--- config.mk ---
export PLATFORM = asap7
export DESIGN_NAME = demultiplexer4_tdm
export DESIGN_NICKNAME = d
export VERILOG_FILES = /design/src/rtl/demultiplexer4_tdm.sv
export SDC_FILE = /design/constraint.sdc
export NUM_CORES = 1
export LEC_CHECK = 0
export BUFFER_PORTS_ARGS = -buffer_cell BUFx2_ASAP7_75t_R
export CAP_MARGIN = 20
export CORE_UTILIZATION = 58
export CORNER = WC
export DETAILED_ROUTE_END_ITERATION = 16
export PLACE_DENSITY = 0.84
export SYNTH_ARGS = -nofsm -noshare
export SYNTH_HDL_FRONTEND = slang
export SYNTH_SLANG_ARGS = --single-unit
--- constraint.sdc ---
# times in ps, capacitances in fF
create_clock -name CLK -period 480 [get_ports CLK]
set_input_delay 48 -clock CLK [delete_from_list [all_inputs] [get_ports CLK]]
set_output_delay 48 -clock CLK [all_outputs]
set_load 3 [all_outputs]
--- src/rtl/demultiplexer4_tdm.sv ---
// Receive side of a 4-slot TDM link: de-interleaves a Sync-framed sample stream
// into a registered 4-slot word, with an addressed mode for direct slot writes.
module demultiplexer4_tdm #(
  parameter int WIDTH = 1
) (
  input  logic               CLK,
  input  logic               RST_N,
  input  logic [WIDTH-1:0]   D,
  input  logic               Valid,
  input  logic               Sync,
  input  logic               Mode,
  input  logic [1:0]         Address,
  output logic [4*WIDTH-1:0] Y,
  output logic [1:0]         Slot,
  output logic               FrameValid,
  output logic               Error
);

  typedef enum logic {
    HUNT = 1'b0,
    RUN  = 1'b1
  } state_t;

  state_t               r_state, w_state_nxt;
  logic [1:0]           r_slot, w_slot_nxt;
  logic [3*WIDTH-1:0]   r_shadow, w_shadow_nxt;
  logic [4*WIDTH-1:0]   r_y, w_y_nxt;
  logic                 r_fv, w_fv_nxt;
  logic                 r_err, w_err_nxt;

  always_comb begin
    w_state_nxt  = r_state;
    w_slot_nxt   = r_slot;
    w_shadow_nxt = r_shadow;
    w_y_nxt      = r_y;
    w_fv_nxt     = 1'b0;
    w_err_nxt    = 1'b0;

    if (!Mode) begin
      // Addressed mode abandons any partial frame; scan restarts from HUNT.
      w_state_nxt = HUNT;
      w_slot_nxt  = '0;
      if (Valid) begin
        for (int unsigned i = 0; i < 4; i++) begin
          if (Address == 2'(i)) w_y_nxt[i*WIDTH +: WIDTH] = D;
        end
      end
    end else if (Valid) begin
      case (r_state)
        HUNT: begin
          if (Sync) begin
            w_shadow_nxt[WIDTH-1:0] = D;
            w_slot_nxt              = 2'd1;
            w_state_nxt             = RUN;
          end
        end
        RUN: begin
          if (Sync) begin
            // A Sync at any slot other than 0 drops the partial frame and resyncs.
            w_err_nxt               = (r_slot != 2'd0);
            w_shadow_nxt[WIDTH-1:0] = D;
            w_slot_nxt              = 2'd1;
          end else begin
            case (r_slot)
              2'd0: begin
                w_err_nxt   = 1'b1;
                w_state_nxt = HUNT;
                w_slot_nxt  = '0;
              end
              2'd1: begin
                w_shadow_nxt[WIDTH +: WIDTH] = D;
                w_slot_nxt                   = 2'd2;
              end
              2'd2: begin
                w_shadow_nxt[2*WIDTH +: WIDTH] = D;
                w_slot_nxt                     = 2'd3;
              end
              default: begin
                w_y_nxt    = {D, r_shadow};
                w_fv_nxt   = 1'b1;
                w_slot_nxt = '0;
              end
            endcase
          end
        end
        default: begin
          w_state_nxt = HUNT;
          w_slot_nxt  = '0;
        end
      endcase
    end
  end

  always_ff @(posedge CLK or negedge RST_N) begin
    if (!RST_N) begin
      r_state  <= HUNT;
      r_slot   <= '0;
      r_shadow <= '0;
      r_y      <= '0;
      r_fv     <= 1'b0;
      r_err    <= 1'b0;
    end else begin
      r_state  <= w_state_nxt;
      r_slot   <= w_slot_nxt;
      r_shadow <= w_shadow_nxt;
      r_y      <= w_y_nxt;
      r_fv     <= w_fv_nxt;
      r_err    <= w_err_nxt;
    end
  end

  assign Y          = r_y;
  assign Slot       = r_slot;
  assign FrameValid = r_fv;
  assign Error      = r_err;

endmodule
==> results of run 1 <==
[cell type report]
cell class,count,area (um^2),share of cell area [%]
flip-flops and latches,12,4.549,34.17
multi-input cells,51,5.322,39.98
clock buffers,3,0.2187,1.643
inverters,15,0.6561,4.929
repair buffers,16,1.166,8.762
tie cells,12,0.5249,3.943
well taps,30,0.8748,6.572
[synthesized netlist by cell type (2+ instances only)]
cell | number | area [um^2]
NOR2x1 | 3 | 0.2624
AO21x1 | 9 | 0.7873
AND3x1 | 6 | 0.5249
BUFx6f | 4 | 0.5832
DFFASRHQNx1 | 12 | 4.549
NAND2x1 | 5 | 0.4374
INVx1 | 15 | 0.6561
OR4x1 | 2 | 0.2041
OAI22x1 | 2 | 0.2916
OA21x2 | 5 | 0.5103
AND2x2 | 2 | 0.1750
OR5x2 | 4 | 0.5249
OAI21x1 | 2 | 0.2333
[routing by layer]
metal | routed length (um) | vias to the layer above
M1 | - | 326
M2 | 65 | 453
M3 | 89 | 47
M4 | 12 | 17
M5 | 11 | 0
M6 | 0 | 0
M7 | 0 | -
[worst register-to-register path, delay by kind of cell, from the launching register on]
family,cells,stage delay (ps)
flops,1,133
simple gates,3,176
compound gates,1,39
[state kept, by name (all words and copies together) (netlist names)]
name,count
FrameValid,1
Slot,2
Y,4
Error,1
r_shadow,3
r_state,1
[through the flow]
| stage | instance area (um^2) | instances | power [mW] | hold slack [ps] | worst slack (ps) |
|---|---|---|---|---|---|
| 2_1_floorplan | 11.63 | 94 | 0.03578 | 19.75 | 139.4 |
| 3_3_place_gp | 13.02 | 135 | 0.03864 | 59.20 | 138.2 |
| 3_5_place_dp | 13.02 | 135 | 0.03885 | 59.44 | 133.4 |
| 4_1_cts | 13.31 | 139 | 0.05063 | 10.58 | 128.4 |
| 5_1_grt | 13.31 | 139 | 0.05230 | 10.09 | 121.3 |
| 6_report | 13.31 | 139 | 0.05056 | 9.694 | 127.5 |
[cells by family (layout without fill, tap and decap cells)]
group / Yosys count / in the layout / synth area share [%]
flip-flops: 12 / 12 / 40.78
other: 1 / 12 / 0.3922
AND/OR/NAND/NOR: 28 / 28 / 25.62
buffers and inverters: 19 / 34 / 11.11
AO/OA/AOI/OAI: 22 / 22 / 20.65
XOR/XNOR: 1 / 1 / 1.438
[where the power goes]
group | leakage, nW | internal [mW] | total, mW | switching, mW
sequential | 27.5 | 0.0205 | 0.0223 | 0.00175
clock | 2.83 | 0.00501 | 0.0121 | 0.00709
combinational | 86.4 | 0.00744 | 0.0161 | 0.00860
[final timing paths]
| check | to | depth (start not counted) | start | slack [ps] |
|---|---|---|---|---|
| max reg2reg | Y[2]$_DFFE_PN0P_ | 4 | r_state$_DFFE_PN0P_ | 128 |
| min reg2reg | Y[0]$_DFFE_PN0P_ | 1 | Y[0]$_DFFE_PN0P_ | 82 |
| max | Y[2]$_DFFE_PN0P_ | 4 | r_state$_DFFE_PN0P_ | 128 |
| min | Slot[0]$_DFFE_PN0P_ | 2 | RST_N | 10 |
| min in group CLK | r_shadow[0]$_DFFE_PN0P_ | 2 | D | 28 |
| max in group asynchronous | Error$_DFF_PN0_ | 2 | RST_N | 445 |
==> metrics.md, run 1 <==
| Metric | Value |
|---|---|
| I/O pin count | `16` |
| Buf/Inv on CP | `0` |
| Worst slew pin tran | `106.0 ps` |
| Status | `finished clean` |
| Worst Setup End Kind | `flop` |
| Gr busiest metal | `M2` |
| Resized cells post-CTS | `0` |
| Cells after Synth | `83` |
| Fillers | `86` |
| Area of the core | `17.50 um^2` |
| Vias in the first global route | `747` |
| Routed wire per std cell | `1.281 um` |
| Area Growth Syn to Fin | `19.34%` |
| Initial Util | `63.75%` |
| Placed wire-length estimate | `139.8 um` |
| Fin nets | `119` |
| Crit-path slowest cell | `DFFASRHQNx1` |
| CP delay by family, top | `simple AND/OR/NAND/NOR gates` |
| Largest net degree at the start of global routing | `14` |
| Via count | `843` |
| CTS clk-pin slew, worst paths | `32 ps` |
| Clock latency on the worst-skew pair | `59 ps` |
| # port buffers | `15` |
| CTS sink count | `12` |
| M3 Resource Use GR | `11.02%` |
| Total congestion overflow | `0` |
| Power density over the cells | `3798 nW/um^2` |
| Final min period | `352.5 ps` |
| Setup repair after global routing missed its margin | `no` |
| Fmax | `2837 MHz` |
| Setup TNS | `0 ps` |
| M4 Usage GRT | `2.041%` |
| Util after Layout | `76.08%` |
| Routed Antenna Nets | `0` |
| Vias per cell | `6.065` |
| Routing usage on M2 | `11.47%` |
| Top FF cell, synth | `DFFASRHQNx1` |
| Cell Chain, Critical Path | `OR4x2 > AND3x1 > OR3x1 > AO21x2` |
| Max cap viols | `0` |
| Critical path's largest stage delay | `133 ps` |
| Die Ht | `6.385 um` |
| Pre-antenna DRT Iters | `2` |
| Slew HR | `66.88%` |
| Yosys cell types | `25` |
| Peak VDD IR | `1.104 mV` |
| Starting DRT DRC Count | `15` |
| Die Footprint | `40.77 um^2` |
| Share of cells above drive strength 1 | `33.03%` |
| CTS max path bufs | `2` |
| Post-synth ARST share | `100.0%` |
| WL final | `178 um` |
| CTS H-Tree Depth | `1` |
| Classification of the worst setup path | `flop to flop` |
| Crit path required time | `534 ps` |
| Final Hold Fails | `0` |
| Most common cell after layout, fill and taps aside | `BUFx2` |
| GPL Wtd Cong | `0.4907` |
| Pleak | `116.7 nW` |
| Hold crit path type | `input port to async pin` |
| Worst Path Arrival | `407 ps` |
| Die width | `6.385 um` |
| Row count | `15` |
| Setup crit start kind | `flop` |
| Synthesized area per cell | `0.1344 um^2` |
| First-pass GRT wire length | `298 um` |
| Clock root buffer | `BUFx2` |
| Max FO, Critical Path | `9` |
| Hold buffers post-CTS | `1` |
| Synth Register Bits | `12` |
| # Post-CTS Setup Buffers | `0` |
| Tot GR Track Use | `5.577%` |
| Ys Warns | `1` |
| Remaining DRCs | `0` |
| Max-slew violations | `0` |
| Syn Std Cell Area | `11.15 um^2` |
| Commonest non-fill, non-tap cells in the layout | `BUFx2 (19), INVx1 (15), DFFASRHQNx1 (12), TIEHIx1 (12), AO21x1 (9)` |
| Period utilisation layout | `73.44%` |
| CTS Buf Count | `3` |
| CTS tree | `done` |
| Final Setup Violations | `0` |
| Ant. Diodes | `0` |
| Sequential area share after synthesis | `40.78%` |
| Max Clock Skew | `3.495 ps` |
No activity file was read; power rests on OpenSTA's default activity.
==> inputs of run 2 (changes only) <==
- CORE_UTILIZATION: 58 -> 54
- PLACE_DENSITY: 0.84 -> 0.79
- clock period: 480 -> 363 ps (I/O delays scaled with it)
==> metrics.md, run 2 (synthesis results as in run 1) <==
| Metric | Value |
|---|---|
| Fin nets | `125 (+5.0%)` |
| GPL Wtd Cong | `0.4868 (-0.79%)` |
| Commonest non-fill, non-tap cells in the layout | `BUFx2 (25), INVx1 (15), DFFASRHQNx1 (12), TIEHIx1 (12), AO21x1 (9)` |
| Initial Util | `57.61% (-6.1 points)` |
| Final Hold Fails | `0 (unchanged)` |
| CTS tree | `done` |
| Routed wire per std cell | `1.399 um (+9.2%)` |
| CP delay by family, top | `simple AND/OR/NAND/NOR gates` |
| Area of the core | `19.36 um^2 (+11%)` |
| Vias per cell | `5.784 (-4.6%)` |
| Hold crit path type | `input port to flop` |
| CTS clk-pin slew, worst paths | `37 ps (+5 ps)` |
| # placed instances | `142 (+5.2%)` |
| Fillers | `102 (+19%)` |
| CTS max path bufs | `2 (unchanged)` |
| Pre-CTS setup slack | `34.71 ps (-98.67 ps)` |
| Final min period | `335.3 ps (-17.20 ps)` |
| Reg2reg end | `Y[2]$_DFFE_PN0P_` |
| # port buffers | `15 (unchanged)` |
| Peak VDD IR | `2.264 mV (+110%)` |
| Reg-to-Reg Start | `Slot[0]$_DFFE_PN0P_` |
| Critical path's largest stage delay | `117 ps (-15 ps)` |
| Worst Path Arrival | `393 ps (-14 ps)` |
| Die Footprint | `42.82 um^2 (+5.0%)` |
| Final Cell Area | `13.98 um^2 (+5.0%)` |
| Worst Setup End Kind | `flop` |
| Max Clock Skew | `4.527 ps (+1.032 ps)` |
| Slew HR | `74.89% (+8.0 points)` |
| Placed wire-length estimate | `161.2 um (+15%)` |
| Remaining DRCs | `0 (unchanged)` |
| Crit path required time | `420 ps (-114 ps)` |
| Final Setup Violations | `0 (unchanged)` |
| Pre-antenna DRT Iters | `2 (unchanged)` |
| Clock latency on the worst-skew pair | `61 ps (+2 ps)` |
| Pleak | `126.6 nW (+8.5%)` |
| Worst slew pin tran | `80.35 ps (-25.65 ps)` |
| Max-slew violations | `0 (unchanged)` |
| Multi-input logic area | `5.322 um^2 (unchanged)` |
| Starting DRT DRC Count | `5 (-10)` |
| Row count | `16 (+1)` |
| Setup TNS | `0 ps (unchanged)` |
| Dpl cell area | `13.44 um^2 (+3.2%)` |
| Max reg flops | `4 (unchanged)` |
| Area Growth Syn to Fin | `25.36%` |
| Crit-path slowest cell | `DFFASRHQNx1` |
| Fmax | `2983 MHz (+5.1%)` |
| Worst Hold Depth | `2` |
| CTS Buf Count | `3 (unchanged)` |
| Worst R2R Setup Slack | `28 ps (-100 ps)` |
| I/O pin count | `16 (unchanged)` |
| Die width | `6.544 um (+2.5%)` |
| CTS sink count | `12 (unchanged)` |
| Cell Chain, Critical Path | `OR4x2 > AND3x1 > OR3x1 > AO21x2` |
| Max FO, Critical Path | `5 (-4)` |
| Sequential cell area | `4.549 um^2 (unchanged)` |
| Fin cells | `148 (+6.5%)` |
| Via count | `856 (+1.5%)` |
| PnR worst setup slack | `27.71 ps (-99.80 ps)` |
| Period utilisation layout | `92.37% (+19 points)` |
| Power density over the cells | `5462 nW/um^2 (+44%)` |
| Resized cells post-CTS | `0 (unchanged)` |
| Clock root buffer | `BUFx2` |
| WL final | `207 um (+16%)` |
| Routed Antenna Nets | `0 (unchanged)` |
| First-pass GRT wire length | `343 um (+15%)` |
| Most common cell after layout, fill and taps aside | `BUFx2` |
| Largest net degree at the start of global routing | `13 (-1)` |
| Min-Delay Endpoint | `r_shadow[0]$_DFFE_PN0P_` |
| Total congestion overflow | `0 (unchanged)` |
| Buf/Inv on CP | `0 (unchanged)` |
| Classification of the worst setup path | `flop to flop` |
| Vias in the first global route | `836 (+12%)` |
| # Post-CTS Setup Buffers | `0 (unchanged)` |
| Max cap viols | `0 (unchanged)` |
| Setup crit start kind | `flop` |
| CTS H-Tree Depth | `1 (unchanged)` |
| Setup repair after global routing missed its margin | `no` |
| Hold path startpoint | `D` |
| Share of cells above drive strength 1 | `37.07% (+4.0 points)` |
| Status | `finished clean` |
| Tot GR Track Use | `6.420% (+0.84 points)` |
| Die Ht | `6.544 um (+2.5%)` |
| Worst r2r path cells | `4 (unchanged)` |
| Ant. Diodes | `0 (unchanged)` |
==> run 2: per-stage QoR <==
stage               utilization (%)  power, mW  hold slack, ps
global route                  72.21    0.07901           7.674
floorplan                         -    0.04727           8.052
detailed placement            69.43    0.05226           47.86
finish                        72.21    0.07637           10.80
global placement              69.43    0.05174           47.81
CTS                           72.21    0.07640           9.989
==> run 2: report_power, final <==
| group | leakage (nW) | internal, mW | switching [mW] | total (mW) |
|---|---|---|---|---|
| combinational | 93.0 | 0.0104 | 0.0123 | 0.0229 |
| sequential | 27.5 | 0.0271 | 0.00202 | 0.0292 |
| clock | 6.13 | 0.0138 | 0.0105 | 0.0243 |
| total | 127 | 0.0514 | 0.0249 | 0.0764 |
==> run 2: cell type report <==
class                           instances  area share, %
Sequential cell                        12          32.53
Multi-Input combinational cell         51          38.06
Tap cell                               32          6.674
Timing Repair Buffer                   22          11.47
Tie cell                               12          3.754
Clock buffer                            4          2.815
Inverter                               15          4.692
==> run 2: worst max path at each step <==
stage / from / end / slack, ps / cells past startpoint
floorplan: Slot[1]$_DFFE_PN0P_ / Y[3]$_DFFE_PN0P_ / 22 / 5
global placement: Slot[1]$_DFFE_PN0P_ / r_shadow[1]$_DFFE_PN0P_ / 44 / 5
detailed placement: Slot[0]$_DFFE_PN0P_ / Y[2]$_DFFE_PN0P_ / 35 / 4
CTS: Slot[0]$_DFFE_PN0P_ / Y[2]$_DFFE_PN0P_ / 30 / 4
global route: Slot[0]$_DFFE_PN0P_ / Y[2]$_DFFE_PN0P_ / 26 / 4
finish: Slot[0]$_DFFE_PN0P_ / Y[2]$_DFFE_PN0P_ / 28 / 4
==> run 2: timing repair <==
item                                   CTS  global route
endpoints found under the hold margin   12             0
hold buffers                             2             0
setup endpoints to repair                0             0
==> run 2: layer usage <==
| metal | share of wire [%] | up-vias | wire [um] | GRT usage (%) |
|---|---|---|---|---|
| M4 | 12 | 14 | 25 | 2.700 |
| M2 | 32 | 439 | 67 | 13.02 |
| M1 | - | 339 | - | - |
| M6 | 0 | 0 | 0 | 0 |
| M5 | 3.9 | 0 | 8 | 2.152 |
| M3 | 51 | 64 | 105 | 13.35 |
| M7 | 0 | - | 0 | 0 |
==> inputs of run 3 (changes only) <==
- REMOVE_ABC_BUFFERS: unset -> 1
==> metrics.md, run 3 (synthesis results as in run 1) <==
| Metric | Value |
|---|---|
| CTS H-Tree Depth | `1 (unchanged)` |
| Max FO, Critical Path | `6 (+1)` |
| Initial Util | `57.61% (unchanged)` |
| Clock latency on the worst-skew pair | `61 ps (about the same)` |
| First-pass GRT wire length | `345 um (+0.58%)` |
| Sw frac | `32.30% (-0.29 points)` |
| Max cap viols | `0 (unchanged)` |
| Final Setup Violations | `0 (unchanged)` |
| Crit path required time | `397 ps (-23 ps)` |
| Die Footprint | `42.82 um^2 (unchanged)` |
| Cell Chain, Critical Path | `BUFx2 > OR5x2 > NAND2x1 > OA21x2` |
| Pre-CTS setup slack | `46.22 ps (+11.51 ps)` |
| Period utilisation layout | `89.08% (-3.3 points)` |
| Die Ht | `6.544 um (unchanged)` |
| Classification of the worst setup path | `flop to flop` |
| # port buffers | `15 (unchanged)` |
| Crit-path slowest cell | `DFFASRHQNx1` |
| Most common cell after layout, fill and taps aside | `BUFx2` |
| Multi-input logic area | `5.322 um^2 (unchanged)` |
| CTS clk-pin slew, worst paths | `35 ps (-2 ps)` |
| Worst Path Arrival | `357 ps (-35 ps)` |
| Remaining DRCs | `0 (unchanged)` |
| Commonest non-fill, non-tap cells in the layout | `BUFx2 (24), INVx1 (15), DFFASRHQNx1 (12), TIEHIx1 (12), AO21x1 (9)` |
| Fin nets | `124 (-0.80%)` |
| Setup repair after global routing missed its margin | `no` |
| PnR worst setup slack | `39.66 ps (+11.94 ps)` |
| GPL Wtd Cong | `0.5045 (+3.6%)` |
| Flop pwr share | `38.4% (+0.2 points)` |
| Max reg flops | `4 (unchanged)` |
| Hold crit path type | `input port to flop` |
| Pleak | `125.6 nW (-0.75%)` |
| Status | `finished clean` |
| Starting DRT DRC Count | `8 (+3)` |
| WL final | `200 um (-3.4%)` |
| Ant. Diodes | `0 (unchanged)` |
| Clock power frac | `32.0% (about the same)` |
| Row count | `16 (unchanged)` |
| Pre-antenna DRT Iters | `2 (unchanged)` |
| Slew HR | `74.97% (+0.085 points)` |
| Total congestion overflow | `0 (unchanged)` |
| Worst Setup End Kind | `flop` |
| Peak VDD IR | `2.285 mV (+0.94%)` |
| Area Growth Syn to Fin | `24.70%` |
| Tot GR Track Use | `6.418% (about the same)` |
| CTS tree | `done` |
| Fillers | `105 (+2.9%)` |
| Final min period | `323.3 ps (-11.94 ps)` |
| Via count | `856 (unchanged)` |
| Final Hold Fails | `0 (unchanged)` |
| Critical path's largest stage delay | `108 ps (-9 ps)` |
| Vias per cell | `5.823 (+0.68%)` |
| Logic pwr share | `29.6% (-0.3 points)` |
| Clock root buffer | `BUFx2` |
| Area of the core | `19.36 um^2 (unchanged)` |
| Max Clock Skew | `3.999 ps (-0.5275 ps)` |
| CTS sink count | `12 (unchanged)` |
| Routed Antenna Nets | `0 (unchanged)` |
| Share of cells above drive strength 1 | `36.52% (-0.55 points)` |
| Fmax | `3093 MHz (+3.7%)` |
| Setup crit start kind | `flop` |
| Setup TNS | `0 ps (unchanged)` |
| Worst slew pin tran | `80.08 ps (-0.2713 ps)` |
| Psw | `0.02451 mW (-1.5%)` |
| Routed wire per std cell | `1.361 um (-2.7%)` |
| Max-slew violations | `0 (unchanged)` |
| Fin cells | `147 (-0.68%)` |
| # placed instances | `141 (-0.70%)` |
| CTS Buf Count | `3 (unchanged)` |
| I/O pin count | `16 (unchanged)` |
| Sequential cell area | `4.549 um^2 (unchanged)` |
| Power density over the cells | `5456 nW/um^2 (-0.11%)` |
| CTS max path bufs | `2 (unchanged)` |
| Int Pwr | `0.05125 mW (-0.20%)` |
| Vias in the first global route | `849 (+1.6%)` |
| Largest net degree at the start of global routing | `14 (+1)` |
| Placed wire-length estimate | `151.8 um (-5.8%)` |
| Die width | `6.544 um (unchanged)` |
-- run 3: changes by cell type in the layout (fill, tap and decap cells not counted) --
cell   change
BUFx2      -1
-- run 3: timing repair --
item | CTS | global route
hold buffers | 2 | 0
gates resized for setup | 0 | 0
hold endpoints to repair | 12 | 0
setup buffers | 0 | 0
-- run 3: worst max-delay path, delay by kind of cell, from the launching register on --
| family | cells | cell delay, ps |
|---|---|---|
| flops | 1 | 108 |
| simple gates | 2 | 101 |
| buf+inv | 1 | 52 |
| compound gates | 1 | 34 |
-- run 3: path summary, 6_finish.rpt --
kind	from	to	slack, ps	depth (start not counted)
hold reg to reg	Y[1]$_DFFE_PN0P_	Y[1]$_DFFE_PN0P_	82	1
setup / recovery	Slot[1]$_DFFE_PN0P_	r_shadow[2]$_DFFE_PN0P_	40	4
max in group asynchronous	RST_N	Slot[1]$_DFFE_PN0P_	318	3
min in group asynchronous	RST_N	r_shadow[1]$_DFFE_PN0P_	18	3
setup reg to reg	Slot[1]$_DFFE_PN0P_	r_shadow[2]$_DFFE_PN0P_	40	4
hold / removal	D	r_shadow[0]$_DFFE_PN0P_	14	2
-- run 3: stage by stage --
stage	power (mW)	hold WS [ps]	utilization, %	cell area [um^2]
3_3_place_gp	0.05164	47.78	69.05	13.37
6_report	0.07589	13.52	71.84	13.91
2_1_floorplan	0.04455	8.052	-	11.05
4_1_cts	0.07621	11.64	71.84	13.91
5_1_grt	0.07906	9.191	71.84	13.91
3_5_place_dp	0.05193	48.21	69.05	13.37
-- run 3: per-layer routing --
metal / wire [um] / vias up / GRT usage [%] / part of all wire, %
M1: - / 337 / - / -
M2: 71 / 453 / 12.55 / 36
M3: 102 / 53 / 13.05 / 51
M4: 16 / 13 / 2.400 / 8.0
M5: 10 / 0 / 3.381 / 5.0
M6: 0 / 0 / 0 / 0
M7: 0 / - / 0 / 0
-- run 3: power groups by stage --
stage,sequential [mW],clock (mW),combinational (mW)
5_1_grt,0.0293,0.0262,0.0236
6_report,0.0291,0.0243,0.0225
4_1_cts,0.0291,0.0245,0.0225
3_5_place_dp,0.0298,0,0.0221
3_3_place_gp,0.0297,0,0.0220
2_1_floorplan,0.0299,0,0.0147
-- run 3: layout make-up --
class                           count  share of cell area, %
Timing Repair Buffer               21                  11.01
Tap cell                           32                  6.709
Tie cell                           12                  3.774
Multi-Input combinational cell     51                  38.26
Inverter                           15                  4.717
Sequential cell                    12                  32.70
Clock buffer                        4                  2.830
